<file path="config.mk">
export PLATFORM = asap7
export DESIGN_NAME = apb_mst_arbiter
export DESIGN_NICKNAME = d
export VERILOG_FILES = /design/src/rtl/apb_mst_arbiter_pkg.sv /design/src/rtl/apb_mst_arbiter_rr_arbiter.sv /design/src/rtl/apb_mst_arbiter.sv
export SDC_FILE = /design/constraint.sdc
export NUM_CORES = 1
export LEC_CHECK = 0
export BUFFER_PORTS_ARGS = -buffer_cell BUFx2_ASAP7_75t_R
export CAP_MARGIN = 20
export CORE_MARGIN = 2
export CORE_UTILIZATION = 24
export CORNER = BC
export DETAILED_ROUTE_END_ITERATION = 6
export HOLD_SLACK_MARGIN = 15.0
export PLACE_DENSITY = 0.49
export SETUP_SLACK_MARGIN = 5.0
export SYNTH_ARGS = -nofsm -noshare
export SYNTH_HDL_FRONTEND = slang
export SYNTH_SLANG_ARGS = --single-unit
</file>
<file path="constraint.sdc">
# times in ps, capacitances in fF
create_clock -name PCLK -period 360 [get_ports PCLK]
set_input_delay 18 -clock PCLK [delete_from_list [all_inputs] [get_ports PCLK]]
set_output_delay 18 -clock PCLK [all_outputs]
set_load 5 [all_outputs]
</file>
<file path="src/rtl/apb_mst_arbiter_pkg.sv">
// Shared types for the APB master arbiter: bus widths, FSM states and
// the per-requester command record.
package apb_mst_arbiter_pkg;

    localparam int ADDR_WIDTH = 32;
    localparam int DATA_WIDTH = 32;

    typedef logic [ADDR_WIDTH-1:0] addr_t;
    typedef logic [DATA_WIDTH-1:0] data_t;

    typedef enum logic [1:0] {
        IDLE   = 2'd0,
        SETUP  = 2'd1,
        ACCESS = 2'd2
    } apb_state_e;

    typedef struct packed {
        logic  write;
        addr_t addr;
        data_t wdata;
    } apb_req_t;

endpackage

</file>
<file path="src/rtl/apb_mst_arbiter_rr_arbiter.sv">
// Round-robin winner selection. Purely combinational: the caller owns the
// pointer register and feeds back ptr_next, which moves just past the
// winner only when adv (an accept cycle) coincides with a pending request.
module apb_mst_arbiter_rr_arbiter #(
    parameter int NUM_REQ = 4,
    parameter int IDX_W   = $clog2(NUM_REQ)
) (
    input  logic [NUM_REQ-1:0] req,
    input  logic [IDX_W-1:0]   ptr,
    input  logic               adv,
    output logic [NUM_REQ-1:0] grant,
    output logic [IDX_W-1:0]   idx,
    output logic               any,
    output logic [IDX_W-1:0]   ptr_next
);

    // Scan ptr, ptr+1, ... modulo NUM_REQ and take the first active request.
    always_comb begin
        int cand;
        logic found;
        cand     = 0;
        found    = 1'b0;
        idx      = '0;
        grant    = '0;
        ptr_next = ptr;
        for (int k = 0; k < NUM_REQ; k++) begin
            cand = int'(ptr) + k;
            if (cand >= NUM_REQ) begin
                cand = cand - NUM_REQ;
            end
            if (!found && req[IDX_W'(cand)]) begin
                found = 1'b1;
                idx   = IDX_W'(cand);
            end
        end
        any = found;
        if (adv && found) begin
            grant[idx] = 1'b1;
            if (int'(idx) == NUM_REQ - 1) begin
                ptr_next = '0;
            end else begin
                ptr_next = idx + 1'b1;
            end
        end
    end

endmodule

</file>
<file path="src/rtl/apb_mst_arbiter.sv">
// APB master shared by NUM_REQ requesters: round-robin command accept,
// one SETUP/ACCESS transfer at a time, response routed back to the owner.
// Build option: define APB_TIMEOUT_EN to abort an ACCESS phase that has
// waited TIMEOUT_CYCLES cycles without PREADY (owner gets rsp_err=1).
module apb_mst_arbiter
    import apb_mst_arbiter_pkg::*;
#(
    parameter int NUM_REQ        = 4,
    parameter int TIMEOUT_CYCLES = 16
) (
    input  logic                         PCLK,
    input  logic                         PRESETn,
    input  logic [NUM_REQ-1:0]           req_valid,
    output logic [NUM_REQ-1:0]           req_ready,
    input  logic [NUM_REQ-1:0]           req_write,
    input  logic [NUM_REQ*ADDR_WIDTH-1:0] req_addr,
    input  logic [NUM_REQ*DATA_WIDTH-1:0] req_wdata,
    output logic [NUM_REQ-1:0]           rsp_valid,
    output data_t                        rsp_rdata,
    output logic                         rsp_err,
    output logic                         PSEL,
    output logic                         PENABLE,
    output addr_t                        PADDR,
    output logic                         PWRITE,
    output data_t                        PWDATA,
    input  logic                         PREADY,
    input  data_t                        PRDATA,
    input  logic                         PSLVERR
);

    localparam int IDX_W = $clog2(NUM_REQ);

    // Marker block: only elaborates for parameter values outside the supported range.
    if (NUM_REQ < 2 || NUM_REQ > 8 || TIMEOUT_CYCLES < 1) begin : g_param_out_of_range
    end

    apb_state_e        state_reg, state_next;
    logic [IDX_W-1:0]  ptr_reg, ptr_next;
    logic [IDX_W-1:0]  win_idx, grant_idx_reg;
    logic              any_req, accept, fire, done, timeout;
    apb_req_t          req_cmd [NUM_REQ];
    apb_req_t          win_cmd;
    addr_t             paddr_reg;
    data_t             pwdata_reg, rsp_rdata_reg;
    logic              pwrite_reg, rsp_err_reg;
    logic [NUM_REQ-1:0] rsp_valid_reg;

    // Unpack the flat command buses into one record per requester.
    for (genvar gi = 0; gi < NUM_REQ; gi++) begin : g_unpack
        assign req_cmd[gi].write = req_write[gi];
        assign req_cmd[gi].addr  = req_addr[gi*ADDR_WIDTH +: ADDR_WIDTH];
        assign req_cmd[gi].wdata = req_wdata[gi*DATA_WIDTH +: DATA_WIDTH];
    end

    // A new command may be taken when idle or on the completing ACCESS cycle.
    assign done    = (state_reg == ACCESS) && PREADY;
    assign accept  = PRESETn && ((state_reg == IDLE) || done);
    assign fire    = accept && any_req;
    assign win_cmd = req_cmd[win_idx];

    apb_mst_arbiter_rr_arbiter #(
        .NUM_REQ (NUM_REQ),
        .IDX_W   (IDX_W)
    ) u_rr_arbiter (
        .req      (req_valid),
        .ptr      (ptr_reg),
        .adv      (accept),
        .grant    (req_ready),
        .idx      (win_idx),
        .any      (any_req),
        .ptr_next (ptr_next)
    );

`ifdef APB_TIMEOUT_EN
    localparam int TO_W = $clog2(TIMEOUT_CYCLES + 1);
    logic [TO_W-1:0] to_cnt_reg;

    // Count ACCESS cycles of the current transfer; SETUP starts a fresh count.
    always_ff @(posedge PCLK or negedge PRESETn) begin
        if (!PRESETn) begin
            to_cnt_reg <= '0;
        end else if (state_reg == SETUP) begin
            to_cnt_reg <= '0;
        end else if (state_reg == ACCESS && !PREADY) begin
            to_cnt_reg <= to_cnt_reg + 1'b1;
        end
    end

    assign timeout = (state_reg == ACCESS) && !PREADY &&
                     (to_cnt_reg == TO_W'(TIMEOUT_CYCLES - 1));
`else
    assign timeout = 1'b0;
`endif

    // State, pointer, command and response registers.
    always_ff @(posedge PCLK or negedge PRESETn) begin
        if (!PRESETn) begin
            state_reg     <= IDLE;
            ptr_reg       <= '0;
            grant_idx_reg <= '0;
            paddr_reg     <= '0;
            pwrite_reg    <= 1'b0;
            pwdata_reg    <= '0;
            rsp_valid_reg <= '0;
            rsp_rdata_reg <= '0;
            rsp_err_reg   <= 1'b0;
        end else begin
            state_reg     <= state_next;
            ptr_reg       <= ptr_next;
            rsp_valid_reg <= '0;
            if (fire) begin
                grant_idx_reg <= win_idx;
                paddr_reg     <= win_cmd.addr;
                pwrite_reg    <= win_cmd.write;
                pwdata_reg    <= win_cmd.wdata;
            end else if (done || timeout) begin
                // Returning to IDLE: the bus is driven low there.
                paddr_reg  <= '0;
                pwrite_reg <= 1'b0;
                pwdata_reg <= '0;
            end
            if (done || timeout) begin
                rsp_valid_reg <= NUM_REQ'(1) << grant_idx_reg;
                rsp_err_reg   <= timeout | PSLVERR;
                rsp_rdata_reg <= (timeout || pwrite_reg) ? '0 : PRDATA;
            end
        end
    end

    // Next-state logic for the SETUP/ACCESS sequence.
    always_comb begin
        state_next = state_reg;
        case (state_reg)
            IDLE:    if (any_req) state_next = SETUP;
            SETUP:   state_next = ACCESS;
            ACCESS: begin
                if (PREADY) begin
                    state_next = any_req ? SETUP : IDLE;
                end else if (timeout) begin
                    state_next = IDLE;
                end
            end
            default: state_next = IDLE;
        endcase
    end

    assign PSEL      = (state_reg != IDLE);
    assign PENABLE   = (state_reg == ACCESS);
    assign PADDR     = paddr_reg;
    assign PWRITE    = pwrite_reg;
    assign PWDATA    = pwdata_reg;
    assign rsp_valid = rsp_valid_reg;
    assign rsp_rdata = rsp_rdata_reg;
    assign rsp_err   = rsp_err_reg;

endmodule
</file>
==> results.txt, run 1 <==
For this run, the number of Yosys warnings is 1. The number of remaining DRC errors is 0. The end of the worst register-to-register path is PADDR[11]. In this run the critical register-to-register path is launched from ptr_reg[1]. The arrival time of data at the critical path endpoint came out at 271 ps. The total global-route track usage came out at 0.0865. TritonCTS built the clock tree.

The setup TNS after final layout came out at 0 ps. The cell sitting at the root of the clock tree is a BUFx8. The synthesized area per cell came out at 0.133 µm². The die is 25.5 µm wide. The number of H-tree branching levels is 3. The final design utilization came out at 0.362. The post-synthesis instance total came out at 833. The largest total area in the synthesized netlist belongs to DFFASRHQNx1.

The tightest min-delay check is of the in2async type. In this run the most used layer during global routing was M2. The overall power consumption came out at 3.14 mW. For this configuration, the core starts out at a cell density of 0.246. The clock latency at the later pin of the worst-skew pair came out at 46 ps. The site row count came out at 78.

STA classifies the critical path endpoint as an output port. Grouping stages by cell kind, the critical path spends the most delay in buffers and inverters. The global-route M4 utilization is 0.0460. The number of diodes added for antenna fixing is 0.

By area the synthesized netlist is led by DFFASRHQNx1 (37%), OA211x2 (27%), AO221x1 (8.8%). The flop-to-flop setup slack is 76 ps. The growth of design area from synthesis to finish is 47.0%. At the worst endpoint, the required time is 342 ps. The delay of the slowest cell on the worst path came out at 59 ps.

In the layout the commonest cells are BUFx2 (645), OA211x2 (261), INVx1 (111). The ratio of routed vias to standard cells came out at 7.32. The detail route stage leaves a number of antenna-violating nets equal to 0. The number of iterations in the first detailed-routing pass is 4. The number of logic stages on the critical path including buffering came out at 5.

The number of max-slew violations in the final report is 0. The via count of the first global-routing pass is 10975. The commonest non-fill, non-tap cell in the layout is BUFx2. Tracing the worst setup path back leads to its startpoint at ptr_reg[1]. The final wirelength came out at 4910 µm. The number of buffers inserted by hold repair at cts is 237.

Of the available clock period, the critical path in the final layout requires 0.802. The number of buffers added by the clock tree synthesis step came out at 9. Detailed placement ended at an HPWL of 3500 µm. The area of the placeable core came out at 450 µm².

The post-cts resize count came out at 0. The die area is 649 µm². The run finished with clean final reports. The sequential element share of the synthesized area came out at 0.370. For this run, the post-layout net count is 1804.

During I/O placement, the number of pins put on the boundary was 408. The post-CTS setup repair buffer count is 0. The leakage power figure is 81.3 nW. The tool flagged a number of max-cap violations equal to 0.

The number of buffers and inverters on the critical path is 2. The global routing M2 resource utilization came out at 0.180. The count of buffers added on input and output ports is 407. The number of hold violations in the final report was 0. The total vias in the final route is 12189. The number of cells on the worst reg-to-reg path came out at 6.

The number of design-rule violations left by the first detailed-router iteration came out at 295. The clock transition time at the flip-flop clock pins of the worst setup and hold paths is 17 ps. The number of distinct standard cells referenced by the synthesized netlist came out at 22. The actual transition at the worst max-transition pin is 292 ps. The critical path goes through AOI221x1, BUFx3, OA21x2, AND3x1, BUFx2. The maximum achievable frequency came out at 3.46 GHz. Dividing the detail-routed wire length by the instance count gives 2.95 µm. The maximum number of pins on one net before global-route repair came out at 111. The top cell type's share of synthesized area is 0.370. Following the worst setup path forward leads to its endpoint at req_ready[1].

Setup repair after global routing left no endpoint under its margin. The number of buffers on the longest clock path is 2. The congestion estimate from routability-driven global placement came to 0.559. The critical-path maximum fanout came out at 77. The slowest stage of the critical path belongs to the cell DFFASRHQNx1. The worst setup path is of the reg2out kind.

The M3 usage in global routing is 0.146. The clock sink total came out at 108. The type of origin of the critical path is a register.

The worst slew margin relative to its limit came out at 0.0887. The summed instance area of the synthesized netlist is 111 µm². The worst-case IR drop observed on VDD is 5.48 mV. The overall overflow remaining after global route is 0.

The worst clock skew is 3.83 ps. Dividing total power by cell area gives a power density of 19300 nW/µm². The register bit total from synthesis is 108. The height of the die came out at 25.5 µm. In the final layout, the share of cells above drive strength 1 is 0.632.

The total setup violations reported at the end of the flow is 0. The post-layout minimum cycle time came out at 289 ps. The first-pass GRT wire length came out at 6870 µm.
## stage by stage
| step | setup WS [ps] | instances | hold slack (ps) | area (µm²) |
|---|---|---|---|---|
| floorplan | 141 | 940 | 1.10 | 115 |
| global placement | 95.1 | 1411 | 41.4 | 143 |
| detailed placement | 90.8 | 1411 | 41.8 | 143 |
| CTS | 64.7 | 1664 | 15.1 | 163 |
| global route | 58.9 | 1665 | 15.8 | 163 |
| finish | 71.2 | 1665 | 14.9 | 163 |
## how the worst min path moves through the flow
stage / end / slack (ps) / depth (start not counted)
after CTS: PADDR[22] / 15 / 4
after global routing: PADDR[27] / 16 / 4
after global placement: rsp_rdata[15] / 41 / 3
after detailed placement: rsp_rdata[17] / 42 / 3
after floorplan: PADDR[0] / 1 / 0
final: ptr_reg[1] / 15 / 4
## kinds of logic (layout without fill, tap and decap cells)
group                     Yosys count  count (layout)  share of synthesized area
AOI/OAI and AO/OA                 442             442                      0.458
xor gates and xnor gates            1               1                    0.00145
buffers and inverters             223             792                      0.124
DFF                               108             108                      0.370
other                               1             108                   0.000395
and+or+nand+nor                    58              58                     0.0470
## area by class of cell
cell class	instances	area (µm²)
Timing Repair Buffer	665	49.0
Sequential cell	108	40.9
Tap cell	156	4.55
Multi-Input combinational cell	501	56.1
Clock buffer	10	1.65
Fill cell	2257	287
Tie cell	108	4.72
Clock inverter	6	1.05
Inverter	111	4.86
## metal layers
layer  vias up  wire length [µm]
M6           0                 0
M5           0               564
M4         287               651
M1        4401                 -
M3         928              1950
M7           -                 0
M2        6573              1740
## synthesized netlist by cell type
cell         count
OA21x2           4
BUFx3            1
OR2x2            1
AND2x2           3
OR4x1            1
OAI21x1          3
NAND2x1          6
AO221x1         67
AO22x1           1
NOR2x1           2
AO21x1         103
BUFx6f           9
XNOR2x2          1
DFFASRHQNx1    108
TIEHIx1          1
BUFx2          102
OA211x2        261
AOI221x1         3
INVx1          111
AND3x1          41
AND2x4           2
OR3x1            2
## tightest hold or removal path, stage by stage
cell,delay (ps)
BUFx2,11
BUFx2,14
BUFx3,15
BUFx6f,26
## where the power goes
| part | total (mW) | switching, mW | internal, mW | leakage [nW] |
|---|---|---|---|---|
| Sequential | 0.787 | 0.0914 | 0.695 | 12.0 |
| Combinational | 2.04 | 1.14 | 0.897 | 67.4 |
| Clock | 0.317 | 0.186 | 0.131 | 1.92 |
No activity file was read; power rests on OpenSTA's default activity.
==> run 2: changes to the inputs <==
--- a/config.mk
+++ b/config.mk
@@ -5,6 +5,7 @@
 export SDC_FILE = /design/constraint.sdc
 export NUM_CORES = 1
 export LEC_CHECK = 0
+export ABC_AREA = 1
 export BUFFER_PORTS_ARGS = -buffer_cell BUFx2_ASAP7_75t_R
 export CAP_MARGIN = 20
 export CORE_MARGIN = 2
==> constraint.sdc (replaced) <==
# times in ps, capacitances in fF
create_clock -name PCLK -period 250 [get_ports PCLK]
set_input_delay 12.5 -clock PCLK [delete_from_list [all_inputs] [get_ports PCLK]]
set_output_delay 12.5 -clock PCLK [all_outputs]
set_load 5 [all_outputs]
==> run 2 against run 1 <==
Against the previous run:
- the run now ends with negative setup slack unresolved
- sequential share of layout area fell by 8.5 points
- global-route usage decreased by 0.27 points
- clock-buffer cell count fell by 1
- hold slack better by 0.63 ps
- synthesized area is 14% higher
- clock skew decreased by 0.48 ps
- sequential power rose by 42%
- sequential cell count stayed put
- utilization increased by 11 points
- routed wire length is 19% higher
- via count rose by 29%
==> results.txt, run 2 <==
The number of remaining DRC errors came out at 0. The growth of design area from synthesis to finish came out at 95.7%. The floorplan step defined a die boundary enclosing 724 µm². The hold slack is 15.5 ps. The via count of the first global-routing pass came to 12855. The summed instance area of the synthesized netlist is 126 µm². Ranked by total cell area, the synthesized netlist is headed by DFFASRHQNx1 (33%), OAI21x1 (15%), NAND2x1 (12%). The actual transition at the worst max-transition pin is 203 ps. The weighted congestion at the end of routability-driven global placement is 0.556. Synthesis produced a netlist whose cell count is 1039. The number of hold violations in the final report is 0. The top cell types in the final layout, fill and taps aside, are BUFx2 (1162), INVx1 (168), OAI21x1 (163).

The critical-path maximum fanout is 5. 0 antenna diodes ended up in the layout. Dividing total power by cell area gives a power density of 42200 nW/µm². Entering global routing, the biggest net connects 109 pins. The number of buffers on the longest clock path came out at 2. The number of I/O pins is 408. The total setup violations reported at the end of the flow is 69.

The top cell type's share of synthesized area came out at 0.325. The final wirelength came out at 5860 µm. The most used flip-flop cell after synthesis is DFFASRHQNx1.

The setup TNS after final layout came out at -1750 ps. In this run the static leakage power is 136 nW. The first-pass GRT wire length is 7550 µm.

After synthesis, the share of flip-flops with an asynchronous set or reset is 1.00. The final instance area is 246 µm². The slowest stage of the critical path is the DFFASRHQNx1 cell. In the final layout, the share of cells above drive strength 1 is 0.584.

The final reports fail on negative setup slack. From bottom edge to top edge, the die measures 26.9 µm. The average wire per cell in the routed design is 2.27 µm.

The clock latency at the later pin of the worst-skew pair came out at 47 ps. The worst setup path is launched from a register. The number of max-slew violations in the final report came out at 0.

Setup repair after global routing could not meet its margin everywhere. The flow ran to the end, but the final reports show violations. The flop-to-flop setup slack is -32 ps. The overall overflow remaining after global route came out at 0. Across all layers, the routed design uses 15697 vias.

In the post-synthesis netlist, the cell with the most instances is INVx1. The initial standard-cell utilization of the core is 0.243. In this design, the stage delay of the slowest critical-path cell is 47 ps. The worst clock skew is 3.35 ps.

Counting instances in the post-synthesis netlist gives the leading cell types as INVx1 (172), NAND2x1 (169), OAI21x1 (163). The final antenna-violating net count came out at 0. The clock transition time at the flip-flop clock pins of the worst setup and hold paths is 17 ps.

The min-delay analysis places its worst path in the category in2async. The maximum achievable frequency came out at 3.52 GHz. The routed design could run at a clock period as short as 284 ps. The number of placed cells counting well taps came out at 1744. TritonCTS built the clock tree. The peak supply drop came out at 14.7 mV. Measured along the x axis, the die boundary spans 26.9 µm. The ratio of routed vias to standard cells is 6.07. The area of the placeable core is 518 µm². The max capacitance violation total came out at 0. The overall power consumption came out at 10.4 mW.

The synthesized area per cell is 0.121 µm². The final cycle utilization of the critical path is 1.14. The placement-stage cell area came out at 171 µm². Before antenna repair, the detailed router went through 4 iterations. The worst path setup slack after routing is -34.4 ps.

The element type at the critical path end is an output port. Traced cell by cell, the critical path runs through BUFx6f, BUFx6f, AND2x2, NOR2x2, NAND2x2, OAI21x1, NAND2x2, OAI21x1, BUFx6f, AND2x4, AND2x4, BUFx6f. The worst pin sits at a relative slew slack of 0.366. STA puts the critical path data arrival time at 272 ps. The sequential element share of the synthesized area is 0.325.

The clock sink total is 108. The synthesized design spends more area on one cell type than any other, namely DFFASRHQNx1. The number of H-tree branching levels came out at 3. The site row count came out at 84. The net total in the final layout came out at 2712. The number of standard cells in the final layout excluding fillers came out at 2584. STA puts the critical path data required time at 238 ps. The classification of the worst setup path is reg2out. The root buffer cell chosen for the clock tree is BUFx8.

The cell occurring most often along the worst timing path is BUFx6f. In this run the tool buffered the top-level ports with 407 buffer cells. The commonest non-fill, non-tap cell in the layout is BUFx2. TritonCTS created 9 clock buffers. The number of distinct standard cells referenced by the synthesized netlist is 22.

For this run, the total global-route usage over all layers was measured as 0.0838. The register bit total from synthesis came out at 108. The number of design-rule violations left by the first detailed-router iteration is 290. The HPWL after detailed placement is 3720 µm. For this run, the number of Yosys warnings is 1.
[run 2: logic make-up (layout without fill, tap and decap cells)]
kind of cell    after synthesis  count (layout)  share of synthesized area
flops                       108             108                      0.325
compound gates              314             314                      0.307
xor+xnor                      2               2                    0.00255
other cells                   1             108                   0.000347
simple gates                365             365                      0.256
buf+inv                     249            1519                      0.109
[run 2: area by class of cell]
| cell class | count | area (µm²) |
|---|---|---|
| tie | 108 | 4.72 |
| tap | 168 | 4.90 |
| timing repair buffer | 1331 | 111 |
| multi-input combinational | 681 | 74.3 |
| clock buffer | 9 | 1.57 |
| fill | 2368 | 272 |
| inverter | 173 | 7.74 |
| sequential | 108 | 40.9 |
| clock inverter | 6 | 1.27 |
[run 2: final timing paths]
check,startpoint,endpoint,depth (start not counted)
max,ptr_reg[0],req_ready[2],12
min,PRESETn,PWDATA[9],4
max reg2reg,ptr_reg[0],PADDR[26],15
min reg2reg,rsp_rdata[12],rsp_rdata[12],2
max in group asynchronous,PRESETn,PADDR[9],4
min in group PCLK,req_wdata[112],PWDATA[16],7
[run 2: worst max-delay path: cells and delay by family, from the launching register on]
kind	cells	cell delay, ps
and+or+nand+nor	6	84
buffers and inverters	4	62
DFF	1	47
AOI/OAI and AO/OA	2	27
[run 2: metrics by stage]
step	setup WS (ps)	util
finish	-34.4	0.476
global route	-46.5	0.476
CTS	-36.0	0.416
detailed placement	-17.5	0.330
global placement	-14.2	0.330
floorplan	-23.9	-
[run 2: repair_timing]
item | in CTS | in global routing
pin swaps | 60 | 24
gates cloned | 33 | 4
hold endpoints to repair | 178 | 65
hold buffers | 365 | 393
gates resized for setup | 163 | 34
setup buffers | 29 | 4
setup endpoints to repair | 72 | 71
[run 2: power breakdown]
group / switching (mW) / internal, mW
registers: 0.0972 / 1.03
logic: 4.74 / 4.07
clock network: 0.268 / 0.186
[run 2: metal layers]
metal | up-vias | wire length, µm | GRT usage
M1 | 5928 | - | -
M2 | 8273 | 1990 | 0.175
M3 | 1197 | 2760 | 0.158
M4 | 291 | 706 | 0.0475
M5 | 6 | 398 | 0.0310
M6 | 2 | 0 | 0
M7 | - | 5 | 0
==> run 3: changes to the inputs <==
--- a/config.mk
+++ b/config.mk
@@ -14,7 +14,6 @@
 export DETAILED_ROUTE_END_ITERATION = 6
 export HOLD_SLACK_MARGIN = 15.0
 export PLACE_DENSITY = 0.49
-export SETUP_SLACK_MARGIN = 5.0
 export SYNTH_ARGS = -nofsm -noshare
 export SYNTH_HDL_FRONTEND = slang
 export SYNTH_SLANG_ARGS = --single-unit
==> run 3 against run 2 <==
Against the previous run:
- the run still ends with negative setup slack unresolved
- register-to-register slack worse by 2 ps
- setup slack better by 0.098 ps
- critical path depth did not move
- largest cell class unchanged
==> results.txt, run 3 (same netlist as run 2, synthesis figures left out) <==
The number of remaining DRC errors is 0. The clock latency at the later pin of the worst-skew pair came out at 47 ps. The total power per unit cell area is 42300 nW/µm². The worst hold path belongs to the class in2reg. The clock sink total is 108.

The CTS root buffer is BUFx8. The final instance area came out at 247 µm². Across all hold checks on the routed design, the worst slack comes to 16.0 ps. In the final layout, the multi-input gates occupy 74.6 µm². The final reports fail on negative setup slack.

The most heavily used metal layer in global routing is M2. Summed over all nets, the half-perimeter wirelength after detailed placement is 3720 µm. The placement-stage cell area is 171 µm².

The maximum number of pins on one net before global-route repair came out at 109. The final antenna-violating net count came out at 0. The worst path setup slack after routing came out at -34.3 ps.

The area used by sequential logic in the layout came out at 40.9 µm². The endpoint required time on the critical path is 238 ps. The clock transition time at the flip-flop clock pins of the worst setup and hold paths is 17 ps. At the pin with the least slew margin, the transition time is 203 ps. The clock tree from TritonCTS is done. The final-layout fill cell count is 2356.

In the global route stage, M2 resource usage came out at 0.174. Setup repair after global routing could not meet its margin everywhere. The number of hold violations in the final report came out at 0. The max capacitance violation total is 0. The number of design-rule violations left by the first detailed-router iteration came out at 298. The run finished, with violations left. In the layout the commonest cells are BUFx2 (1165), INVx1 (168), OAI21x1 (163). Across every metal layer, demand over resource in global routing totals 0.0827. The height of the die is 26.9 µm. In the routed layout, each cell is associated on average with a via count of 5.96. STA classifies the critical path endpoint as an output port. The final design utilization is 0.477.

The critical-path maximum fanout came out at 5. The routed design could run at a clock period as short as 284 ps. The number of buffers added by the clock tree synthesis step is 9. The initial standard-cell utilization of the core is 0.243.

The post-place setup slack is -17.5 ps. The arrival time of data at the critical path endpoint came out at 272 ps. The final wirelength came out at 5800 µm.

The total of buffers placed on input and output ports is 407. The commonest non-fill, non-tap cell in the layout is BUFx2. Of the available clock period, the critical path in the final layout requires 1.14. The leakage power figure came out at 136 nW. The peak supply drop is 15.7 mV.

The M3 usage in global routing came out at 0.156. The global-route M4 utilization is 0.0459. The final route contains 15413 vias.

The worst slew margin relative to its limit is 0.366. The number of H-tree branching levels is 3. Overall power consumption after layout is estimated at 10.4 mW. The number of placed cells counting well taps came out at 1744. The number of diodes added for antenna fixing is 0.

The overall overflow remaining after global route came out at 0. The number of max-slew violations in the final report came out at 0. The number of buffers on the longest clock path came out at 2.

The worst setup path is launched from a register. 408 I/O pins were placed. After floorplanning, the core was divided into 84 placement rows.

The die area came out at 724 µm². The total setup violations reported at the end of the flow came out at 69. The maximum achievable frequency is 3.52 GHz. The worst clock skew came out at 3.70 ps.

For this run, the detailed router's first-pass iteration total came to 4. After detailed routing, the average wire length per cell comes to 2.24 µm. The fraction of layout cells with a size suffix above 1 came out at 0.586. The setup TNS after final layout came out at -1988 ps.

The floorplan step set the die width to 26.9 µm. The weighted congestion at the end of routability-driven global placement is 0.556. The worst setup path is of the reg2out kind.

The via count of the first global-routing pass came out at 12783. The count of cells in the finished layout, fillers not included, comes to 2586. The area of the placeable core is 518 µm². The net total in the final layout is 2714. From synthesis to final layout, the design area changed by 96.1%. The first global-routing pass estimated 7450 µm of wire.
[run 3: power breakdown]
group	internal [mW]	switching (mW)	leakage, nW
clock network	0.186	0.268	1.93
registers	1.03	0.0960	12.1
logic	4.10	4.77	122
[run 3: worst max-delay path, cell delays in order, from the launching register on]
cell and delay, ps:
DFFASRHQNx1 47, BUFx6f 19, BUFx6f 14, AND2x2 17, NOR2x2 10, NAND2x2 11
OAI21x1 15, NAND2x2 14, OAI21x1 12, BUFx6f 16, AND2x4 15, AND2x4 15
BUFx6f 14
[run 3: cell type report]
cell class,count,share of cell area
clock inverter,6,0.00514
inverter,173,0.0314
tap,168,0.0198
multi-input combinational,681,0.302
clock buffer,9,0.00638
tie,108,0.0191
sequential,108,0.166
timing repair buffer,1333,0.450
[run 3: per-layer routing]
| metal | wire [µm] | part of all wire | vias up |
|---|---|---|---|
| M7 | 0 | 0 | - |
| M6 | 0 | 0 | 0 |
| M5 | 363 | 0.063 | 0 |
| M4 | 686 | 0.12 | 266 |
| M3 | 2770 | 0.48 | 1106 |
| M2 | 1980 | 0.34 | 8109 |
| M1 | - | - | 5932 |
[run 3: final timing paths]
check                              start       endpoint  slack (ps)  cells after the start
min in group asynchronous        PRESETn      PWDATA[9]          28                      5
max                           ptr_reg[0]   req_ready[2]         -34                     12
min reg2reg                rsp_rdata[12]  rsp_rdata[12]          48                      2
max in group asynchronous        PRESETn       PADDR[9]         154                      5
max reg2reg                   ptr_reg[0]     PWDATA[12]         -34                     15
min                        req_wdata[48]     PWDATA[16]          16                      7
[run 3: repair_timing]
| action | 4_1_cts | 5_1_grt |
|---|---|---|
| pin swaps | 58 | 62 |
| cloned | 21 | 11 |
| setup buffers | 33 | 5 |
| endpoints found under the setup margin | 71 | 71 |
| hold buffers | 364 | 398 |
| gates resized for setup | 146 | 66 |
| hold endpoints to repair | 178 | 66 |
